## config.mk

```make
export PLATFORM = asap7
export DESIGN_NAME = mux_onehot_pipe
export DESIGN_NICKNAME = d
export VERILOG_FILES = /design/src/rtl/mux_pkg.sv /design/src/rtl/pipe_skid_reg.sv /design/src/rtl/mux_onehot_pipe.sv
export SDC_FILE = /design/constraint.sdc
export NUM_CORES = 1
export LEC_CHECK = 0
export ABC_CLOCK_PERIOD_IN_PS = 1290
export BUFFER_PORTS_ARGS = -buffer_cell BUFx2_ASAP7_75t_R
export CORE_ASPECT_RATIO = 1.4
export CORE_MARGIN = 1.5
export CORE_UTILIZATION = 50
export CORNER = WC
export DETAILED_ROUTE_END_ITERATION = 12
export PLACE_DENSITY_LB_ADDON = 0.15
export SKIP_CTS_REPAIR_TIMING = 1
export SYNTH_ARGS = -nofsm -noshare
export SYNTH_HDL_FRONTEND = slang
export SYNTH_HIERARCHICAL = 1
export SYNTH_MINIMUM_KEEP_SIZE = 0
export SYNTH_SLANG_ARGS = --single-unit
export TNS_END_PERCENT = 20
```

## constraint.sdc

```tcl
# times in ps, capacitances in fF
create_clock -name clk -period 1290 [get_ports clk]
set_input_delay 258 -clock clk [delete_from_list [all_inputs] [get_ports clk]]
set_output_delay 258 -clock clk [all_outputs]
set_load 1 [all_outputs]
```

## src/rtl/mux_pkg.sv

```systemverilog
// Shared constants and select-decode helpers for the one-hot pixel selector.
package mux_pkg;

  localparam int MUX_N     = 9;
  localparam int MUX_WIDTH = 24;
  localparam int MUX_ERR_W = 8;
  localparam int MUX_MAX_N = 32;

  function automatic logic is_onehot(input logic [MUX_MAX_N-1:0] v);
    return (v != '0) && ((v & (v - 32'd1)) == '0);
  endfunction

  // Returns 0 for an all-zero vector; callers qualify with v != 0.
  function automatic logic [4:0] lowest_set(input logic [MUX_MAX_N-1:0] v);
    logic [4:0] idx;
    idx = '0;
    for (int i = MUX_MAX_N - 1; i >= 0; i--) begin
      if (v[i]) idx = 5'(i);
    end
    return idx;
  endfunction

endpackage

```

## src/rtl/pipe_skid_reg.sv

```systemverilog
// Two-entry valid/ready register (main + skid) giving full throughput under back-pressure.
module pipe_skid_reg #(
  parameter int WIDTH = 24
) (
  input  logic             clk,
  input  logic             rst_n,
  input  logic [WIDTH-1:0] in_data,
  input  logic             in_valid,
  output logic             in_ready,
  output logic [WIDTH-1:0] out_data,
  output logic             out_valid,
  input  logic             out_ready,
  output logic             skid_full
);

  // Handshake: a word moves on any edge where valid && ready are both 1; valid
  // never depends on ready, and in_ready is a register equal to !skid_full.
  logic             main_valid, main_valid_n;
  logic [WIDTH-1:0] main_data, main_data_n;
  logic             skid_valid, skid_valid_n;
  logic [WIDTH-1:0] skid_data, skid_data_n;
  logic             ready_r;
  logic             accept, drain;

  assign accept = in_valid && ready_r;
  assign drain  = main_valid && out_ready;

  always_comb begin
    main_valid_n = main_valid;
    main_data_n  = main_data;
    skid_valid_n = skid_valid;
    skid_data_n  = skid_data;
    if (drain || !main_valid) begin
      if (skid_valid) begin
        main_valid_n = 1'b1;
        main_data_n  = skid_data;
        skid_valid_n = 1'b0;
      end else if (accept) begin
        main_valid_n = 1'b1;
        main_data_n  = in_data;
      end else begin
        main_valid_n = 1'b0;
      end
    end else if (accept) begin
      skid_valid_n = 1'b1;
      skid_data_n  = in_data;
    end
  end

  always_ff @(posedge clk) begin
    if (!rst_n) begin
      main_valid <= 1'b0;
      main_data  <= '0;
      skid_valid <= 1'b0;
      skid_data  <= '0;
      ready_r    <= 1'b0;
    end else begin
      main_valid <= main_valid_n;
      main_data  <= main_data_n;
      skid_valid <= skid_valid_n;
      skid_data  <= skid_data_n;
      ready_r    <= !skid_valid_n;
    end
  end

  assign in_ready  = ready_r;
  assign out_data  = main_data;
  assign out_valid = main_valid;
  assign skid_full = skid_valid;

endmodule

```

## src/rtl/mux_onehot_pipe.sv

```systemverilog
// Pipelined one-hot channel selector with non-one-hot error counting.
// Build option: MUX_ONEHOT_PRIO_EN resolves multi-hot selects to the lowest set bit.
module mux_onehot_pipe
  import mux_pkg::*;
#(
  parameter int N     = MUX_N,
  parameter int WIDTH = MUX_WIDTH,
  parameter int ERR_W = MUX_ERR_W
) (
  input  logic               clk,
  input  logic               rst_n,
  input  logic [N*WIDTH-1:0] in_data,
  input  logic [N-1:0]       in_sel,
  input  logic               in_valid,
  output logic               in_ready,
  output logic [WIDTH-1:0]   out_data,
  output logic               out_valid,
  input  logic               out_ready,
  output logic               err_flag,
  output logic [ERR_W-1:0]   err_cnt,
  input  logic               err_clr
);

  logic [MUX_MAX_N-1:0] sel_ext;
  logic [WIDTH-1:0]     sel_word;
  logic                 bad_sel;
  logic                 skid_full;

  always_comb begin
    sel_ext        = '0;
    sel_ext[N-1:0] = in_sel;
  end

  always_comb begin
    sel_word = '0;
`ifdef MUX_ONEHOT_PRIO_EN
    if (sel_ext != '0) sel_word = in_data[int'(lowest_set(sel_ext))*WIDTH +: WIDTH];
`else
    if (is_onehot(sel_ext)) begin
      for (int k = 0; k < N; k++) begin
        if (in_sel[k]) sel_word = in_data[k*WIDTH +: WIDTH];
      end
    end
`endif
  end

  pipe_skid_reg #(.WIDTH(WIDTH)) u_pipe (
    .clk       (clk),
    .rst_n     (rst_n),
    .in_data   (sel_word),
    .in_valid  (in_valid),
    .in_ready  (in_ready),
    .out_data  (out_data),
    .out_valid (out_valid),
    .out_ready (out_ready),
    .skid_full (skid_full)
  );

  // Only selects that actually transfer are counted.
  assign bad_sel = in_valid && in_ready && !is_onehot(sel_ext);

  always_ff @(posedge clk) begin
    if (!rst_n) begin
      err_flag <= 1'b0;
      err_cnt  <= '0;
    end else if (err_clr) begin
      err_flag <= bad_sel;
      err_cnt  <= bad_sel ? ERR_W'(1) : '0;
    end else if (bad_sel) begin
      err_flag <= 1'b1;
      if (err_cnt != '1) err_cnt <= err_cnt + ERR_W'(1);
    end
  end

endmodule

```

==> results.md, run 1 <==
- Drt total wl: 2230 um
- Power density cells: 1260 mW/mm2
- Gate power share: 25.7%
- Gp weighted congestion: 0.570
- Skew final: 5.46 ps
- Max Slew Vio Count: 0
- Final Hold Viols: 0
- Via count: 7,230
- Nets: 1,133
- Die Span Y: 17.9 um
- Commonest non-fill, non-tap cells in the layout: 272 x BUFx2, 90 x INVx1, 80 x OA21x2
- Clock transition at path regs: 33 ps
- Final Non-Filler Cells: 1,016
- Boundary Pins: 265
- Post-route design area: 96.6 um2
- Crit-path cells: BUFx2 > INVx1 > OR5x1 > OA211x2 > NOR2x1 > BUFx2 > OA211x2 > AO21x1 > AND3x1 > OA21x2
- Ys Warns: 33
- Fin crit share: 67.4%
- Synthesized instance count: 717
- Root Buffer: BUFx4
- Pleak: 1210 nW
- Maxcap violations: 0
- Vias/cell: 7.12
- Routed length per instance: 2.19 um
- Most common cell after layout, fill and taps aside: BUFx2
- Die span in x: 13.6 um
- Synth Area per Inst: 0.110 um2
- Area of the multi-input gates: 49.7 um2
- Largest net degree at the start of global routing: 53
- CTS sink count: 60
- Switching Fraction: 25.6%
- CP Data Required Time: 1357 ps
- Hpwl dp: 1870 um
- Sequential fraction of the synthesis area: 22.1%
- Ratio of cells with drive above 1 in the final layout: 49.9%
- TritonCTS Buffers: 9
- P_int: 0.0892 mW
- Switching power: 0.0310 mW
- Gr ovfl total: 0
- RSZ-0062 raised after global routing: no
- M4 wire length: 346 um
- GRT Total Usage: 10.8%
- Worst path slowest cell: INVx1
- Crit start category: primary input
- Slowest stage delay, CP: 120 ps
- Synth Net Count: 947
- H-tree depth: 3
- Worst Setup Path Type: in -> reg
- Part of the power in registers: 36.7%
- # placed instances: 1,000
- Setup Viol. Count Final: 0
- N_diodes: 0
- Worst VDD drop: 0.000843 V
- Status: finished, final reports clean
- Post-Syn Area: 79.1 um2
- Maximum fanout along the worst path: 27
- Total Neg Setup Slack: 0 ps
- Clk Latency, worst-skew pair: 91 ps
- Register area: 17.5 um2
- Die ar.: 244 um2
- Relative slew slack: 13.9%
- Hold Crit Class: reg -> reg
- PortBufs: 264
- DRC Markers: 0
- Worst-margin pin slew: 276 ps
- Routed M3 length: 1000 um
- WL M2: 700 um
- Tmin final: 869 ps
- CORE AREA: 154 um2
- Flops & latches, synth: 60
- Placed cell area: 94.1 um2
- R2R Setup Slk: 701 ps
- First-pass GRT wire length: 3430 um
- Initial DRC count: 187
- Critical Path AT: 936 ps
- Crit end category: flop
- Yosys cell types: 24
- Post-route ant nets: 0
- TritonCTS clock tree: done
- First drt pass iteration count: 4
- Area Overhead vs Synth: 22.2%
- Vias in the first global route: 7,084
- Clock buffer depth: 2
- Filler Cell Count: 889
- Rows: 54
- Peak Freq: 1.15 GHz
- Clock network fraction of total power: 37.5%
- Starting density of the core: 51.2%
- Overall power: 0.121 mW
==> routing by layer <==
| metal | global-route usage [%] | share of wire (%) | vias to the layer above |
|---|---|---|---|
| M1 | - | - | 2906 |
| M7 | 0 | 0 | - |
| M6 | 0 | 0 | 0 |
| M4 | 7.97 | 16 | 153 |
| M2 | 19.5 | 31 | 3643 |
| M5 | 5.31 | 8.0 | 0 |
| M3 | 20.5 | 45 | 528 |
==> worst paths after layout <==
| check | start | to | cells past startpoint |
|---|---|---|---|
| worst max-delay path | in_sel[6] | u_pipe/out_data[9] | 10 |
| worst max register to register | u_pipe/out_valid | u_pipe/skid_data[5] | 5 |
| worst min register to register | err_cnt[6] | err_cnt[6] | 1 |
| worst min-delay path | err_cnt[6] | err_cnt[6] | 1 |
==> Yosys cell counts <==
master / instances / share of area (%)
BUFx2: 67 / 6.2
AO221x1: 50 / 9.2
OR5x1: 3 / 0.44
BUFx6f: 7 / 1.3
OA22x2: 1 / 0.18
DFFHQNx1: 60 / 22
OR3x1: 4 / 0.44
AOI21x1: 51 / 7.5
OA21x2: 80 / 10
AO21x1: 78 / 8.6
NOR2x1: 31 / 3.4
OA211x2: 52 / 7.7
AOI221x1: 1 / 0.26
OR2x2: 3 / 0.33
NOR3x1: 1 / 0.20
OAI21x1: 2 / 0.30
OR4x1: 4 / 0.52
NAND2x1: 30 / 3.3
MAJx2: 1 / 0.17
AND3x1: 28 / 3.1
BUFx3: 23 / 2.5
INVx1: 90 / 5.0
AND2x2: 27 / 3.0
AO22x1: 23 / 3.8
==> power by group through the flow <==
stage | clock network [mW] | registers (mW) | logic [mW]
after floorplan | 0 | 0.0462 | 0.0212
after global placement | 0 | 0.0463 | 0.0307
after detailed placement | 0 | 0.0463 | 0.0311
after CTS | 0.0458 | 0.0446 | 0.0312
after global routing | 0.0472 | 0.0446 | 0.0327
final | 0.0456 | 0.0446 | 0.0313
==> cell families (layout without fill, tap and decap cells) <==
logic type,count (synthesis),in the layout,synth area share (%)
adders and majority gates,1,1,0.166
and+or+nand+nor,131,131,14.8
AOI/OAI and AO/OA,338,338,47.9
buffers and inverters,187,378,15.0
DFF,60,60,22.1
==> metrics by stage <==
| stage | hold WS, ps | setup WS, ps | util, % |
|---|---|---|---|
| after CTS | 92.5 | 428 | 62.6 |
| after global routing | 96.4 | 396 | 62.6 |
| final | 93.1 | 421 | 62.6 |
| after global placement | 91.5 | 340 | 61.0 |
| after detailed placement | 90.0 | 329 | 61.0 |
| after floorplan | 85.9 | 510 | - |
==> critical path, delay by kind of cell <==
| family | cells | cell delay [ps] |
|---|---|---|
| AOI/OAI and AO/OA | 4 | 181 |
| buffers and inverters | 3 | 283 |
| and+or+nand+nor | 3 | 204 |
==> registers in the layout, summed over array words and instances (netlist names) <==
register          flops
u_pipe/skid_full      1
err_cnt               8
u_pipe/skid_data     24
u_pipe/in_ready       1
u_pipe/out_valid      1
err_flag              1
u_pipe/out_data      24
==> area by class of cell <==
class | instances | area share, %
tap | 108 | 3.26
inverter | 90 | 4.07
clock inverter | 2 | 0.181
multi-input combinational | 470 | 51.4
sequential | 60 | 18.1
clock buffer | 14 | 2.40
timing repair buffer | 272 | 20.5
Power figures use the tool's default switching activity.
==> inputs of run 2 (changes only) <==
- ABC_AREA: unset -> 1
- ABC_CLOCK_PERIOD_IN_PS: 1290 -> 850
- clock period: 1290 -> 850 ps (I/O delays scaled with it)
==> run 2 against run 1 <==
Count of clock-buffer cells in the layout unchanged; worst hold slack got worse by 0.78 ps; clock power increased by 16%; utilization decreased by 1.3 points; critical path type unchanged.
==> results.md, run 2 <==
- Crit path top cell by count: NAND2x1
- Sequential fraction of the synthesis area: 18.8% (-3.3 points)
- GRT Total Usage: 10.2% (-0.61 points)
- Leading area contributor after synthesis: AOI21x1
- Crit-path cells: BUFx2 > NOR2x2 > NAND2x2 > NOR3x1 > NAND3x1 > NAND2x1 > NAND2x2 > BUFx2 > AOI21x1 > NAND2x1 > OAI21x1 > NAND2x1 > AOI21x1
- Crit start category: primary input
- Count leader, synth: AOI21x1
- Crit end category: flop
- Rows: 59 (+9.3%)
- R2r endpoint: u_pipe/out_data[16]
- Largest net degree at the start of global routing: 76 (+43%)
- Commonest cells in the netlist: 180 x AOI21x1, 106 x OAI21x1, 98 x INVx1
- Slowest stage delay, CP: 81 ps (-39 ps)
- Kind of cell adding the most delay to the critical path: simple AND/OR/NAND/NOR gates
- Routed length per instance: 2.06 um (-6.1%)
- Maximum fanout along the worst path: 26 (-3.7%)
- Cells on Worst Hold Path: 3 (+2)
- Root Buffer: BUFx4
- CP bufs+invs: 2 (-1)
- Via count: 7,662 (+6.0%)
- Clock transition at path regs: 32 ps (about the same)
- Max Slew Vio Count: 0 (unchanged)
- H-tree depth: 3 (unchanged)
- Pleak: 1270 nW (+4.8%)
- Die span in x: 14.5 um (+6.6%)
- Vias/cell: 6.70 (-5.9%)
- Clock buffer depth: 2 (unchanged)
- Die ar.: 278 um2 (+14%)
- Clk Latency, worst-skew pair: 89 ps (about the same)
- Final Non-Filler Cells: 1,144 (+13%)
- Boundary Pins: 265 (unchanged)
- Flops & latches, synth: 60 (unchanged)
- Hold Crit Class: reg -> reg
- Worst path slowest cell: BUFx2
- Main area contributors after synthesis: AOI21x1 23%, DFFHQNx1 19%, OAI21x1 13%
- Drt total wl: 2350 um (+5.8%)
- Die Span Y: 19.1 um (+7.0%)
- Fin worst setup slack: 197 ps (-224 ps)
- Worst Min Path Start: u_pipe/out_data[13]
- CORE AREA: 183 um2 (+19%)
- Area Overhead vs Synth: 20.9%
- Skew final: 5.90 ps (+0.442 ps)
- Synth Net Count: 1,027 (+8.4%)
- Min Hold Slack: 92.3 ps (-0.784 ps)
- Place WS: 109 ps (-220 ps)
- Area share of the largest cell type after synthesis: 22.6% (+0.45 points)
- First drt pass iteration count: 4 (unchanged)
- Fin crit share: 76.8%
- FFs w/ async S/R, synth: 0% (unchanged)
- Critical R2R Launch: u_pipe/skid_full
- Total Neg Setup Slack: 0 ps (unchanged)
- Power density cells: 1600 mW/mm2 (+27%)
- Worst Setup Path Type: in -> reg
- Status: finished, final reports clean
- Post-route ant nets: 0 (unchanged)
- Gp weighted congestion: 0.593 (+4.1%)
- Vias in the first global route: 7,389 (+4.3%)
- TritonCTS Buffers: 9 (unchanged)
- Worst VDD drop: 0.000893 V (+6.0%)
- Critical Path AT: 730 ps (-206 ps)
- Nets: 1,251 (+10%)
- First-pass GRT wire length: 3650 um (+6.4%)
- Ys Warns: 33 (unchanged)
- CP Data Required Time: 927 ps (-430 ps)
- Peak Freq: 1.53 GHz
- Gr ovfl total: 0 (unchanged)
- R2R Setup Slk: 361 ps (-340 ps)
- WHS Endpoint: u_pipe/out_data[13]
- Ys flop type: DFFHQNx1
- # placed instances: 1,128 (+13%)
- Commonest non-fill, non-tap cells in the layout: 280 x BUFx2, 180 x AOI21x1, 106 x OAI21x1
- Setup Viol. Count Final: 0 (unchanged)
- Post-Syn Area: 93.0 um2 (+18%)
- DRC Markers: 0 (unchanged)
- R2R depth: 4 (-1)
- Final Hold Viols: 0 (unchanged)
- RSZ-0062 raised after global routing: no
- Hpwl dp: 2010 um (+7.3%)
- Tmin final: 653 ps
- Synthesized instance count: 797 (+11%)
- PortBufs: 264 (unchanged)
- TritonCTS clock tree: done
- N_diodes: 0 (unchanged)
- Relative slew slack: 19.9% (+6.0 points)
- CTS sink count: 60 (unchanged)
- Worst-margin pin slew: 256 ps (-19.3 ps)
- Most common cell after layout, fill and taps aside: BUFx2
- Starting density of the core: 50.7% (-0.49 points)
- Layout Utilization: 61.3% (-1.3 points)
- Maxcap violations: 0 (unchanged)
- Synth Area per Inst: 0.117 um2 (+5.8%)
- Initial DRC count: 113 (-40%)
- Ratio of cells with drive above 1 in the final layout: 39.4% (-11 points)
- Yosys cell types: 31 (+29%)
## run 2: final cells by class
class | count | area, um2
clock inverters | 2 | 0.146
flip-flops and latches | 60 | 17.5
well taps | 118 | 3.44
fillers | 1115 | 70.8
multi-input cells | 559 | 63.7
repair buffers | 285 | 20.9
inverters | 106 | 4.96
clock buffers | 14 | 1.68
## run 2: cell families (layout without fill, tap and decap cells)
| logic type | Yosys count | count (layout) | synth area share (%) |
|---|---|---|---|
| compound gates | 389 | 389 | 49.1 |
| xor+xnor | 2 | 2 | 0.345 |
| flops | 60 | 60 | 18.8 |
| buf+inv | 178 | 407 | 12.6 |
| simple gates | 168 | 168 | 19.1 |
## run 2: through the flow
stage               power (mW)  instance area, um2
floorplan                0.112                93.0
global placement         0.129                 111
detailed placement       0.129                 111
CTS                      0.180                 112
global route             0.185                 112
finish                   0.179                 112
## run 2: tightest hold or removal path, stage by stage (launching register included)
cell	delay, ps
DFFHQNx1	74
INVx1	16
OAI21x1	12
AOI21x1	12
## run 2: where the power goes
part           internal, mW  leakage (nW)  total, mW  switching (mW)
Combinational        0.0259          1080     0.0601          0.0331
Sequential           0.0660           152     0.0665        0.000373
Clock                0.0283          31.1     0.0528          0.0245
Total                 0.120          1270      0.179          0.0580
## run 2: how the worst max path moves through the flow
stage | from | endpoint | cells after the start
2_1_floorplan | in_sel[0] | u_pipe/out_data[11] | 14
3_3_place_gp | in_sel[0] | u_pipe/out_data[22] | 14
3_5_place_dp | in_sel[0] | u_pipe/out_data[22] | 14
4_1_cts | in_sel[0] | u_pipe/out_data[14] | 13
5_1_grt | in_sel[0] | u_pipe/out_data[14] | 13
6_report | in_sel[0] | u_pipe/out_data[14] | 13
## run 2: routing by layer
metal	part of all wire [%]	vias up	wire length (um)	GRT usage, %
M1	-	3159	-	-
M2	33	3898	769	19.1
M3	43	448	1010	18.3
M4	15	155	351	7.34
M5	9.6	2	226	5.79
M6	0	0	0	0
M7	0	-	0	0
==> inputs of run 3 (changes only) <==
- ABC_CLOCK_PERIOD_IN_PS: 850 -> 560
- CORE_UTILIZATION: 50 -> 47
- clock period: 850 -> 560 ps (I/O delays scaled with it)
==> run 3 against run 2 <==
Combinational power up 55%; count of clock-buffer cells in the layout up 1; sequential power up 52%; worst setup slack worse by 91 ps; non-clock buffer count up 27; critical path depth up 1; power up 87%; first-iteration DRC count down 11%; critical endpoint is now u_pipe/out_data[1].
==> results.md, run 3 (same netlist as run 2, synthesis figures left out) <==
- Peak Freq: 2.20 GHz
- CP bufs+invs: 2 (unchanged)
- Critical R2R Launch: err_cnt[0]
- Relative slew slack: 18.5% (-1.4 points)
- Most common cell after layout, fill and taps aside: BUFx2
- RSZ-0062 raised after global routing: no
- Vias in the first global route: 7,612 (+3.0%)
- First-pass GRT wire length: 3810 um (+4.4%)
- Status: finished, final reports clean
- Worst Setup Path Type: in -> reg
- Gp weighted congestion: 0.569 (-4.1%)
- Largest net degree at the start of global routing: 76 (unchanged)
- Critical Path AT: 520 ps (-210 ps)
- N_diodes: 0 (unchanged)
- Worst-margin pin slew: 261 ps (+4.33 ps)
- Critical path origin: in_sel[1]
- Max Slew Vio Count: 0 (unchanged)
- Pleak: 1370 nW (+8.2%)
- First drt pass iteration count: 4 (unchanged)
- Min Hold Slack: 62.6 ps (-29.7 ps)
- Crit-path cells: BUFx2 > NOR2x2 > NAND2x2 > NOR2x1 > NAND2x1 > OAI21x1 > NAND2x1 > NAND2x2 > BUFx3 > AOI21x1 > NAND2x1 > OAI21x1 > NAND2x1 > AOI21x1
- Post-route ant nets: 0 (unchanged)
- Gr ovfl total: 0 (unchanged)
- Die ar.: 292 um2 (+5.2%)
- Hpwl dp: 2070 um (+2.9%)
- Starting density of the core: 47.7% (-3.0 points)
- TritonCTS Buffers: 9 (unchanged)
- CTS sink count: 60 (unchanged)
- Worst VDD drop: 0.00128 V (+44%)
- Clock buffer depth: 2 (unchanged)
- CORE AREA: 195 um2 (+6.3%)
- Drt total wl: 2430 um (+3.1%)
- Tmin final: 454 ps
- H-tree depth: 3 (unchanged)
- Vias/cell: 6.69 (-0.16%)
- Die span in x: 14.9 um (+2.5%)
- CP Data Required Time: 626 ps (-301 ps)
- Skew final: 5.72 ps (-0.182 ps)
- Placed cell area: 113 um2 (+2.5%)
- Root Buffer: BUFx4
- GRT Total Usage: 10.0% (-0.11 points)
- Slowest stage delay, CP: 47 ps (-34 ps)
- Area Overhead vs Synth: 25.9%
- Crit path top cell by count: NAND2x1
- Via count: 7,857 (+2.5%)
- Ratio of cells with drive above 1 in the final layout: 40.9% (+1.6 points)
- Initial DRC count: 101 (-11%)
- Hold Crit Class: in -> reg
- Routed length per instance: 2.07 um (+0.42%)
- Kind of cell adding the most delay to the critical path: simple AND/OR/NAND/NOR gates
- Rows: 61 (+3.4%)
- Worst path slowest cell: BUFx3
- Worst Min Path Start: rst_n
- Nets: 1,278 (+2.2%)
- Final Hold Viols: 0 (unchanged)
- Maxcap violations: 0 (unchanged)
- Maximum fanout along the worst path: 6 (-77%)
- DRC Markers: 0 (unchanged)
- TritonCTS clock tree: done
- Clock transition at path regs: 34 ps (about the same)
- Die Span Y: 19.6 um (+2.6%)
- Boundary Pins: 265 (unchanged)
- Clk Latency, worst-skew pair: 92 ps (+2 ps)
- Fin crit share: 81.1%
- Setup Viol. Count Final: 0 (unchanged)
- Total Neg Setup Slack: 0 ps (unchanged)
- PortBufs: 264 (unchanged)
- Commonest non-fill, non-tap cells in the layout: 293 x BUFx2, 180 x AOI21x1, 106 x OAI21x1
- Power density cells: 2870 mW/mm2 (+80%)
- Crit end category: flop
- Post-route design area: 117 um2 (+4.1%)
- Layout Utilization: 60.1% (-1.3 points)
- Crit start category: primary input
==> run 3: per-stage QoR <==
stage / setup WS, ps / power [mW] / std cells
final: 106 / 0.336 / 1175
after detailed placement: 8.80 / 0.198 / 1159
after CTS: 106 / 0.337 / 1175
after global placement: 14.3 / 0.198 / 1159
after floorplan: 56.2 / 0.170 / 797
after global routing: 88.4 / 0.345 / 1175
==> run 3: final cells by class <==
class                   instances  area [um2]
clock buffers                  15        3.31
clock inverters                 1       0.321
fillers                      1199        77.8
inverters                     106        4.96
multi-input cells             559        63.7
flip-flops and latches         60        17.5
well taps                     122        3.56
repair buffers                312        23.6
==> run 3: path summary, 6_finish.rpt <==
check	end	slack, ps	depth (start not counted)
max reg2reg	err_cnt[2]	118	12
max	u_pipe/out_data[1]	106	14
min reg2reg	u_pipe/out_data[12]	92	3
min	u_pipe/skid_full	63	2
==> run 3: power breakdown <==
part	leakage [nW]	internal (mW)	switching, mW	total, mW
clock	70.5	0.0994	0.0424	0.142
combinational	1150	0.0408	0.0511	0.0931
sequential	152	0.100	0.000436	0.101
total	1370	0.240	0.0939	0.336
==> run 3: routing by layer <==
metal | share of wire (%) | vias to the layer above | wire length (um) | track usage (%)
M7 | 0 | - | 0 | 0
M6 | 0 | 0 | 0 | 0
M5 | 9.0 | 0 | 219 | 5.42
M4 | 14 | 157 | 349 | 7.40
M3 | 43 | 452 | 1050 | 18.2
M2 | 33 | 4035 | 807 | 18.9
M1 | - | 3213 | - | -
